--- config.mk ---
export PLATFORM = ihp-sg13g2
export DESIGN_NAME = router_psum_rd
export DESIGN_NICKNAME = d
export VERILOG_FILES = /design/src/rtl/router_pkg.sv /design/src/rtl/router_psum_rd.sv
export SDC_FILE = /design/constraint.sdc
export NUM_CORES = 1
export LEC_CHECK = 0
export BUFFER_PORTS_ARGS = -buffer_cell sg13g2_buf_2
export CAP_MARGIN = 20
export CORE_ASPECT_RATIO = 0.7
export CORE_MARGIN = 25
export CORE_UTILIZATION = 50
export DETAILED_ROUTE_END_ITERATION = 8
export GPL_TIMING_DRIVEN = 1
export PLACE_DENSITY_LB_ADDON = 0.12
export SLEW_MARGIN = 20
export SYNTH_ARGS = -nofsm -noshare
export SYNTH_HDL_FRONTEND = slang
export SYNTH_SLANG_ARGS = --single-unit
--- constraint.sdc ---
create_clock -name clk -period 2.25 [get_ports clk]
set_input_delay 0.45 -clock clk [delete_from_list [all_inputs] [get_ports clk]]
set_output_delay 0.45 -clock clk [all_outputs]
set_load 0.05 [all_outputs]
--- src/rtl/router_pkg.sv ---
// rtl/router_pkg.sv - shared types and constants for the psum read router
//
// Contents:
//   psum_rd_state_t : FSM state encoding for router_psum_rd
//   GLB_RD_LATENCY  : cycles from a GLB read strobe to valid read data
package router_pkg;

  typedef enum logic [1:0] {
    IDLE      = 2'd0,
    READ_GLB  = 2'd1,
    DRAIN     = 2'd2,
    LOAD_SPAD = 2'd3
  } psum_rd_state_t;

  // The single DRAIN state in router_psum_rd absorbs exactly this latency.
  localparam int GLB_RD_LATENCY = 1;

endpackage

--- src/rtl/router_psum_rd.sv ---
// rtl/router_psum_rd.sv - reads one psum tile from GLB and loads it into PE spads
//
// Optional feature macro: ROUTER_PSUM_RD_ZERO_INIT_EN (adds clear_psum; a
// request with clear_psum=1 loads an all-zero tile without touching GLB).
//
// Ports:
//   clk              : clock, rising edge
//   reset            : synchronous, active-high
//   load_psum_ctrl   : request to reload one psum tile (accepted only in IDLE)
//   clear_psum       : (macro only) request loads zeros instead of reading GLB
//   r_addr_glb_psum  : GLB read address
//   read_en_glb_psum : GLB read strobe
//   r_data_glb_psum  : GLB read data, valid one cycle after its strobe
//   w_data_spad_psum : psum vector to PE spads, held between loads
//   load_en_spad     : one-cycle strobe qualifying w_data_spad_psum
//   busy             : high whenever the FSM is not in IDLE
module router_psum_rd
  import router_pkg::*;
#(
  parameter int DATA_BITWIDTH     = 16,
  parameter int ADDR_BITWIDTH_GLB = 10,
  parameter int kernel_size       = 3,
  parameter int PSUM_READ_ADDR    = 0
) (
  input  logic                         clk,
  input  logic                         reset,
  input  logic                         load_psum_ctrl,
`ifdef ROUTER_PSUM_RD_ZERO_INIT_EN
  input  logic                         clear_psum,
`endif
  output logic [ADDR_BITWIDTH_GLB-1:0] r_addr_glb_psum,
  output logic                         read_en_glb_psum,
  input  logic [DATA_BITWIDTH-1:0]     r_data_glb_psum,
  output logic [DATA_BITWIDTH-1:0]     w_data_spad_psum [0:kernel_size-1],
  output logic                         load_en_spad,
  output logic                         busy
);

  localparam int IDX_W = (kernel_size > 1) ? $clog2(kernel_size) : 1;
  localparam logic [IDX_W-1:0] LAST_IDX = IDX_W'(kernel_size - 1);

  psum_rd_state_t r_state;
  psum_rd_state_t w_state_next;

  logic [IDX_W-1:0]         r_rd_idx;
  logic [2:0]               r_iter;
  logic                     r_cap_valid;
  logic [IDX_W-1:0]         r_cap_idx;
  logic [DATA_BITWIDTH-1:0] r_buf     [0:kernel_size-1];
  logic [DATA_BITWIDTH-1:0] r_spad    [0:kernel_size-1];
  logic [DATA_BITWIDTH-1:0] w_buf_next[0:kernel_size-1];
  logic                     w_clear_req;

`ifdef ROUTER_PSUM_RD_ZERO_INIT_EN
  assign w_clear_req = clear_psum;
`else
  assign w_clear_req = 1'b0;
`endif

  // Tile base advances by kernel_size per tile; all terms truncate to the
  // GLB address width so the region wraps around the top of GLB.
  assign r_addr_glb_psum = ADDR_BITWIDTH_GLB'(PSUM_READ_ADDR)
                         + ADDR_BITWIDTH_GLB'(r_iter) * ADDR_BITWIDTH_GLB'(kernel_size)
                         + ADDR_BITWIDTH_GLB'(r_rd_idx);

  assign w_data_spad_psum = r_spad;

  // Buffer contents including the word returning this cycle, so the final
  // word landing during DRAIN can be forwarded straight into the spad register.
  always_comb begin
    for (int i = 0; i < kernel_size; i++) begin
      w_buf_next[i] = r_buf[i];
    end
    if (r_cap_valid) begin
      w_buf_next[r_cap_idx] = r_data_glb_psum;
    end
  end

  always_ff @(posedge clk) begin
    if (reset) begin
      r_state <= IDLE;
    end else begin
      r_state <= w_state_next;
    end
  end

  always_comb begin
    w_state_next     = r_state;
    read_en_glb_psum = 1'b0;
    load_en_spad     = 1'b0;
    busy             = 1'b1;
    case (r_state)
      IDLE: begin
        busy = 1'b0;
        if (load_psum_ctrl) begin
          w_state_next = w_clear_req ? LOAD_SPAD : READ_GLB;
        end
      end
      READ_GLB: begin
        read_en_glb_psum = 1'b1;
        if (r_rd_idx == LAST_IDX) begin
          w_state_next = DRAIN;
        end
      end
      DRAIN: begin
        w_state_next = LOAD_SPAD;
      end
      LOAD_SPAD: begin
        load_en_spad = 1'b1;
        w_state_next = IDLE;
      end
      default: begin
        w_state_next = IDLE;
      end
    endcase
  end

  always_ff @(posedge clk) begin
    if (reset) begin
      r_rd_idx    <= '0;
      r_iter      <= '0;
      r_cap_valid <= 1'b0;
      r_cap_idx   <= '0;
      for (int i = 0; i < kernel_size; i++) begin
        r_buf[i]  <= '0;
        r_spad[i] <= '0;
      end
    end else begin
      // Remember which slot each issued read belongs to until its data returns.
      r_cap_valid <= read_en_glb_psum;
      r_cap_idx   <= r_rd_idx;
      for (int i = 0; i < kernel_size; i++) begin
        r_buf[i] <= w_buf_next[i];
      end

      if (r_state == READ_GLB) begin
        r_rd_idx <= (r_rd_idx == LAST_IDX) ? '0 : r_rd_idx + 1'b1;
      end else begin
        r_rd_idx <= '0;
      end

      if (r_state == LOAD_SPAD) begin
        r_iter <= r_iter + 3'd1;
      end

      // Entering LOAD_SPAD from IDLE only happens for a clear request.
      if (w_state_next == LOAD_SPAD && r_state == DRAIN) begin
        for (int i = 0; i < kernel_size; i++) begin
          r_spad[i] <= w_buf_next[i];
        end
      end else if (w_state_next == LOAD_SPAD && r_state == IDLE) begin
        for (int i = 0; i < kernel_size; i++) begin
          r_spad[i] <= '0;
        end
      end
    end
  end

endmodule

## After elaboration in Yosys (flattened, before gate mapping)

Memories as Yosys holds them, arrays and structs flattened.
Cells that the tools add are included.

- Word-level logic and storage cells: 49
- Bits in registers: 58
- Output and inout bits: 61
- Memories: 1
- Input port bits: 19
- Bits in writable memories: 48

- Bitwise operators: 5
- Mux-type cells: 18
- Reduce and logical (&&, ||, !) cells: 6
- Order comparisons: 2
- $mul: 1
- Add/subtract/negate cells: 3
- Equality and inequality tests: 5

Memories:

| memory | words | bits a word | read ports | clocked after Yosys merged registers in | write ports | line | source |
|---|---|---|---|---|---|---|---|
| r_buf | 3 | 16 | 3 | 0 | 3 | router_psum_rd.sv:49 | `logic [DATA_BITWIDTH-1:0] r_buf [0:kernel_size-1];` |

Operator list:

| cell | count |
|---|---|
| $mux W48 | 3 |
| $mux W16 | 4 |
| $bwmux W48 | 1 |
| $demux W16 S2 | 1 |
| $eq A2 B2 Y1 const B | 4 |
| $pmux W2 S4 | 1 |
| $add A5 B2 Y6 | 1 |
| $mux W1 | 6 |
| $mul A3 B2 Y5 const B | 1 |
| $mux W2 | 2 |
| $add A3 B1 Y3 const B | 1 |
| $ge A3 B3 Y1 const B | 1 |
| $logic_and A1 B1 Y1 | 3 |
| $lt A3 B1 Y1 const B | 1 |
| $not A2 Y3 | 1 |
| $or A1 B1 Y1 | 3 |
| $reduce_or A3 Y1 | 1 |
| $add A2 B1 Y2 const B | 1 |
| $eq A2 B1 Y1 const B | 1 |
| $logic_not A2 Y1 | 1 |
| $reduce_bool A2 Y1 | 1 |
| $not A1 Y1 | 1 |

## Logic depth before layout (Yosys ltp)

- Depth in word-level cells: 8
- Mapped depth: 7
- Mapped depth without buffers: 4

## Least setup slack after synthesis

No wires, ideal clock.

- Kind: register to output
- From: register r_iter[1]
- To: output port r_addr_glb_psum[2]
- Required time: 1.800 ns
- Stages on the path, launching flop included: 6
- Arrival: 0.927 ns
- Setup slack: 0.873 ns
- Path buffers: 1
- Cell sequence: dfrbpq_1 -> buf_1 -> nor2b_1 -> o21ai_1 -> a22oi_1 -> xnor2_1

- Longest elaborated chain between the ends: 2

RTL lines:

| element | line | source |
|---|---|---|
| start, declared | router_psum_rd.sv:46 | `logic [2:0] r_iter;` |
| start signal, assigned | router_psum_rd.sv:143 | `r_iter <= r_iter + 3'd1;` |
| $mul A3 B2 Y5 | router_psum_rd.sv:63 | `+ ADDR_BITWIDTH_GLB'(r_iter) * ADDR_BITWIDTH_GLB'(kernel_size)` |
| $add A5 B2 Y6 | router_psum_rd.sv:64 | `+ ADDR_BITWIDTH_GLB'(r_rd_idx);` |
| end, declared | router_psum_rd.sv:31 | `output logic [ADDR_BITWIDTH_GLB-1:0] r_addr_glb_psum,` |

No other way between the ends.

## Worst setup path in the final report

- From: register r_rd_idx[0]
- To: output port r_addr_glb_psum[2]

- Longest elaborated chain between the ends: 1

RTL lines:

| element | line | source |
|---|---|---|
| start, declared | router_psum_rd.sv:45 | `logic [IDX_W-1:0] r_rd_idx;` |
| start signal, assigned | router_psum_rd.sv:137 | `r_rd_idx <= (r_rd_idx == LAST_IDX) ? '0 : r_rd_idx + 1'b1;` |
| $add A5 B2 Y6 | router_psum_rd.sv:64 |  |

No other way between the ends.

==> results.py <==
metrics = {
    "cts": {
        "clkSinkCount": 106,
        "cts_made_buffers": 17,
        "clockBufferDepth": 2,
        "tritoncts": "built",
        "hold_buffers": 0,
        "postCtsSetupBuffers": 0,
        "cts_htree_levels": 4,
        "clock_latency_ps": 300,
        "cts_resized": 0,
        "clkTransAtPathRegs_ps": 30,
        "clockRootBuffer": "buf_8",
    },
    "run_status": {
        "status": "finished, violations left",
        "violations": "fanout limit",
    },
    "sta": {
        "slew_headroom_pct": 84.8,
        "finalWorstSetupSlack_ps": 649,
        "finClkSkew_ps": 3.49,
        "setup_tns_ps": 0,
        "setup_viol": 0,
        "hold_viol_final": 0,
        "finalCritPeriodShare_pct": 71.2,
        "slew_viol_final": 0,
        "drv_fanout": 1,
        "fin_crit_ps": 1600,
        "timing.fmax_ghz": 0.624,
        "rsz0062_at_grt": "no",
        "tightestPinTransition_ps": 381,
    },
    "synthesis": {
        "syn_area_per_cell_um2": 19.3,
        "ys.flop_type": "dfrbpq_1",
        "synth_top_cell_by_area": "dfrbpq_1",
        "synthTopCellsByCount": "106 x dfrbpq_1, 86 x nor2_1, 52 x o21ai_1",
        "netlist_instances": 433,
        "synth_seq_cells": 106,
        "synth.yosys.seq_area_share_pct": 62.0,
        "synth_most_common_cell": "dfrbpq_1",
        "synth_area_leaders": "dfrbpq_1 62%, nor2_1 7.5%, mux2_1 6.9%",
        "ys_types": 25,
        "synth_area_mm2": 0.00837,
        "yosysTopAreaCellShare_pct": 62.0,
        "yosys_warnings": 2,
    },
    "routing": {
        "vias_per_cell": 5.15,
        "vias": 3321,
        "dr_wl_metal3_um": 7590,
        "ant_nets": 0,
        "wl_metal4_um": 42,
        "wirelength_um": 15600,
        "routedLengthmetal2_um": 7960,
        "drc": 0,
        "dr.pass1.iters": 4,
        "first_iter_violations": 115,
        "post_drt_wl_per_cell_um": 24.2,
    },
    "global_routing": {
        "grtUsagemetal4_pct": 0,
        "grt_max_degree": 17,
        "metal3_usage_pct": 11.7,
        "grt_overflow": 0,
        "grt_pass1_vias": 3686,
        "antenna_found_initial": 0,
        "grtUsageTotal_pct": 6.74,
        "grt_use_metal2_pct": 15.7,
        "grt_first_pass_wirelength_um": 24500,
        "busiest_layer": "Metal2",
    },
    "placed_design": {
        "gp_congestion": 0.520,
        "portBuffers": 74,
        "post-dp-hpwl_um": 12400,
        "placed_cells": 622,
        "post-place-ws_ps": 756,
    },
    "floorplanning": {
        "core_area_mm2": 0.0163,
        "die_area_mm2": 0.0324,
        "initial_core_util_pct": 51.3,
        "die_h_um": 158,
        "ios": 80,
        "die_w_um": 205,
        "tapCellCount": 0,
        "rows": 28,
    },
    "cells_and_area": {
        "final_util_pct": 64.9,
        "antennaDiodeCount": 0,
        "syn2layout_area_growth_pct": 26.4,
        "fin_cells": 645,
        "fin_nets": 660,
        "drive_gt1_share_pct": 14.4,
    },
    "hold_path": {
        "hold_depth": 2,
        "min_to": "r_iter[0]$_SDFFE_PP0P_",
        "worstHoldStart": "reset",
        "hold_path.class": "in -> reg",
    },
    "power": {
        "p_per_area_mw_per_mm2": 409,
        "p_leak_nw": 417,
        "irDropWorstVdd_mv": 6.94,
    },
    "worst_setup_path": {
        "crit_type": "reg -> out",
        "reg2reg_depth": 5,
        "crit_fanout": 6,
        "r2r_slack_ps": 870,
        "worstPathArrival_ps": 1150,
        "reg2reg_from": "r_state[1]$_SDFF_PP0_",
        "crit_path_start_kind": "flip-flop",
        "worstPathRequired_ps": 1800,
        "reg2reg_to": "w_data_spad_psum[27]$_SDFFE_PP0P_",
        "cp-end-kind": "output port",
    },
    "flow_run": {
        "maxCapViolCount": 0,
    },
}
metal layers:
metal	vias to the layer above	part of all wire, %
Metal1	1824	-
Metal2	1483	51
Metal3	14	49
Metal4	0	0.27
Metal5	-	0
critical path, cell delays in order, from the launching register on:
cell and delay (ps):
dfrbpq_1 220, buf_1 150, nor2b_1 60, o21ai_1 90, a22oi_1 80, xnor2_1 110
buf_2 140
cells by family after synthesis:
family,count (synthesis),share of synthesized area (%)
simple gates,155,15.1
flops,106,62.0
mux,32,6.94
other cells,2,0.173
xor+xnor,7,1.21
compound gates,89,10.0
buf+inv,42,4.47
cell usage in the layout, fill, tap and decap left out, drive strengths merged:
master and count:
a21oi 19, a22oi 18, and2 33, and3 1, buf 135, dfrbpq 106
inv 10, mux2 32, nand2 2, nand2b 2, nand3 2, nand3b 3
nor2 86, nor2b 23, nor3 1, o21ai 52, or2 2, tiehi 106
tielo 5, xnor2 4, xor2 3
area by class of cell:
cell class | count | area, um2
tie cells | 111 | 806
fillers | 817 | 5720
clock buffers | 17 | 749
flip-flops and latches | 106 | 5190
clock inverters | 6 | 32.7
repair buffers | 118 | 992
inverters | 4 | 21.8
multi-input cells | 283 | 2790
power by group:
group / total [mW] / internal (mW) / switching, mW
clock network: 1.60 / 1.07 / 0.530
registers: 2.59 / 2.58 / 0.00674
logic: 0.142 / 0.0393 / 0.102
total: 4.33 / 3.69 / 0.639
per-stage QoR:
step / hold WS [ps] / total power, mW / cell area, um2
final: 318 / 4.33 / 10600
after global routing: 326 / 4.45 / 10600
after CTS: 310 / 4.35 / 10600
after detailed placement: 313 / 2.75 / 9800
after global placement: 313 / 2.74 / 9800
after floorplan: 299 / 2.70 / 9160
registers in the layout, summed over array words and instances (netlist names):
register / count
r_iter: 3
r_state: 2
r_cap_idx: 2
r_rd_idx: 2
w_data_spad_psum: 48
r_cap_valid: 1
r_buf: 48
worst max path at each step:
stage / startpoint / endpoint / slack (ps)
2_1_floorplan: r_iter[1]$_SDFFE_PP0P_ / r_addr_glb_psum[2] / 870
3_5_place_dp: reset / w_data_spad_psum[13]$_SDFFE_PP0P_ / 760
5_1_grt: r_iter[0]$_SDFFE_PP0P_ / r_addr_glb_psum[3] / 570
6_report: r_rd_idx[0]$_SDFF_PP0_ / r_addr_glb_psum[2] / 650
3_3_place_gp: reset / w_data_spad_psum[14]$_SDFFE_PP0P_ / 790
4_1_cts: r_rd_idx[0]$_SDFF_PP0_ / r_addr_glb_psum[2] / 640
Note: power is estimated with default switching activity, not from simulation.
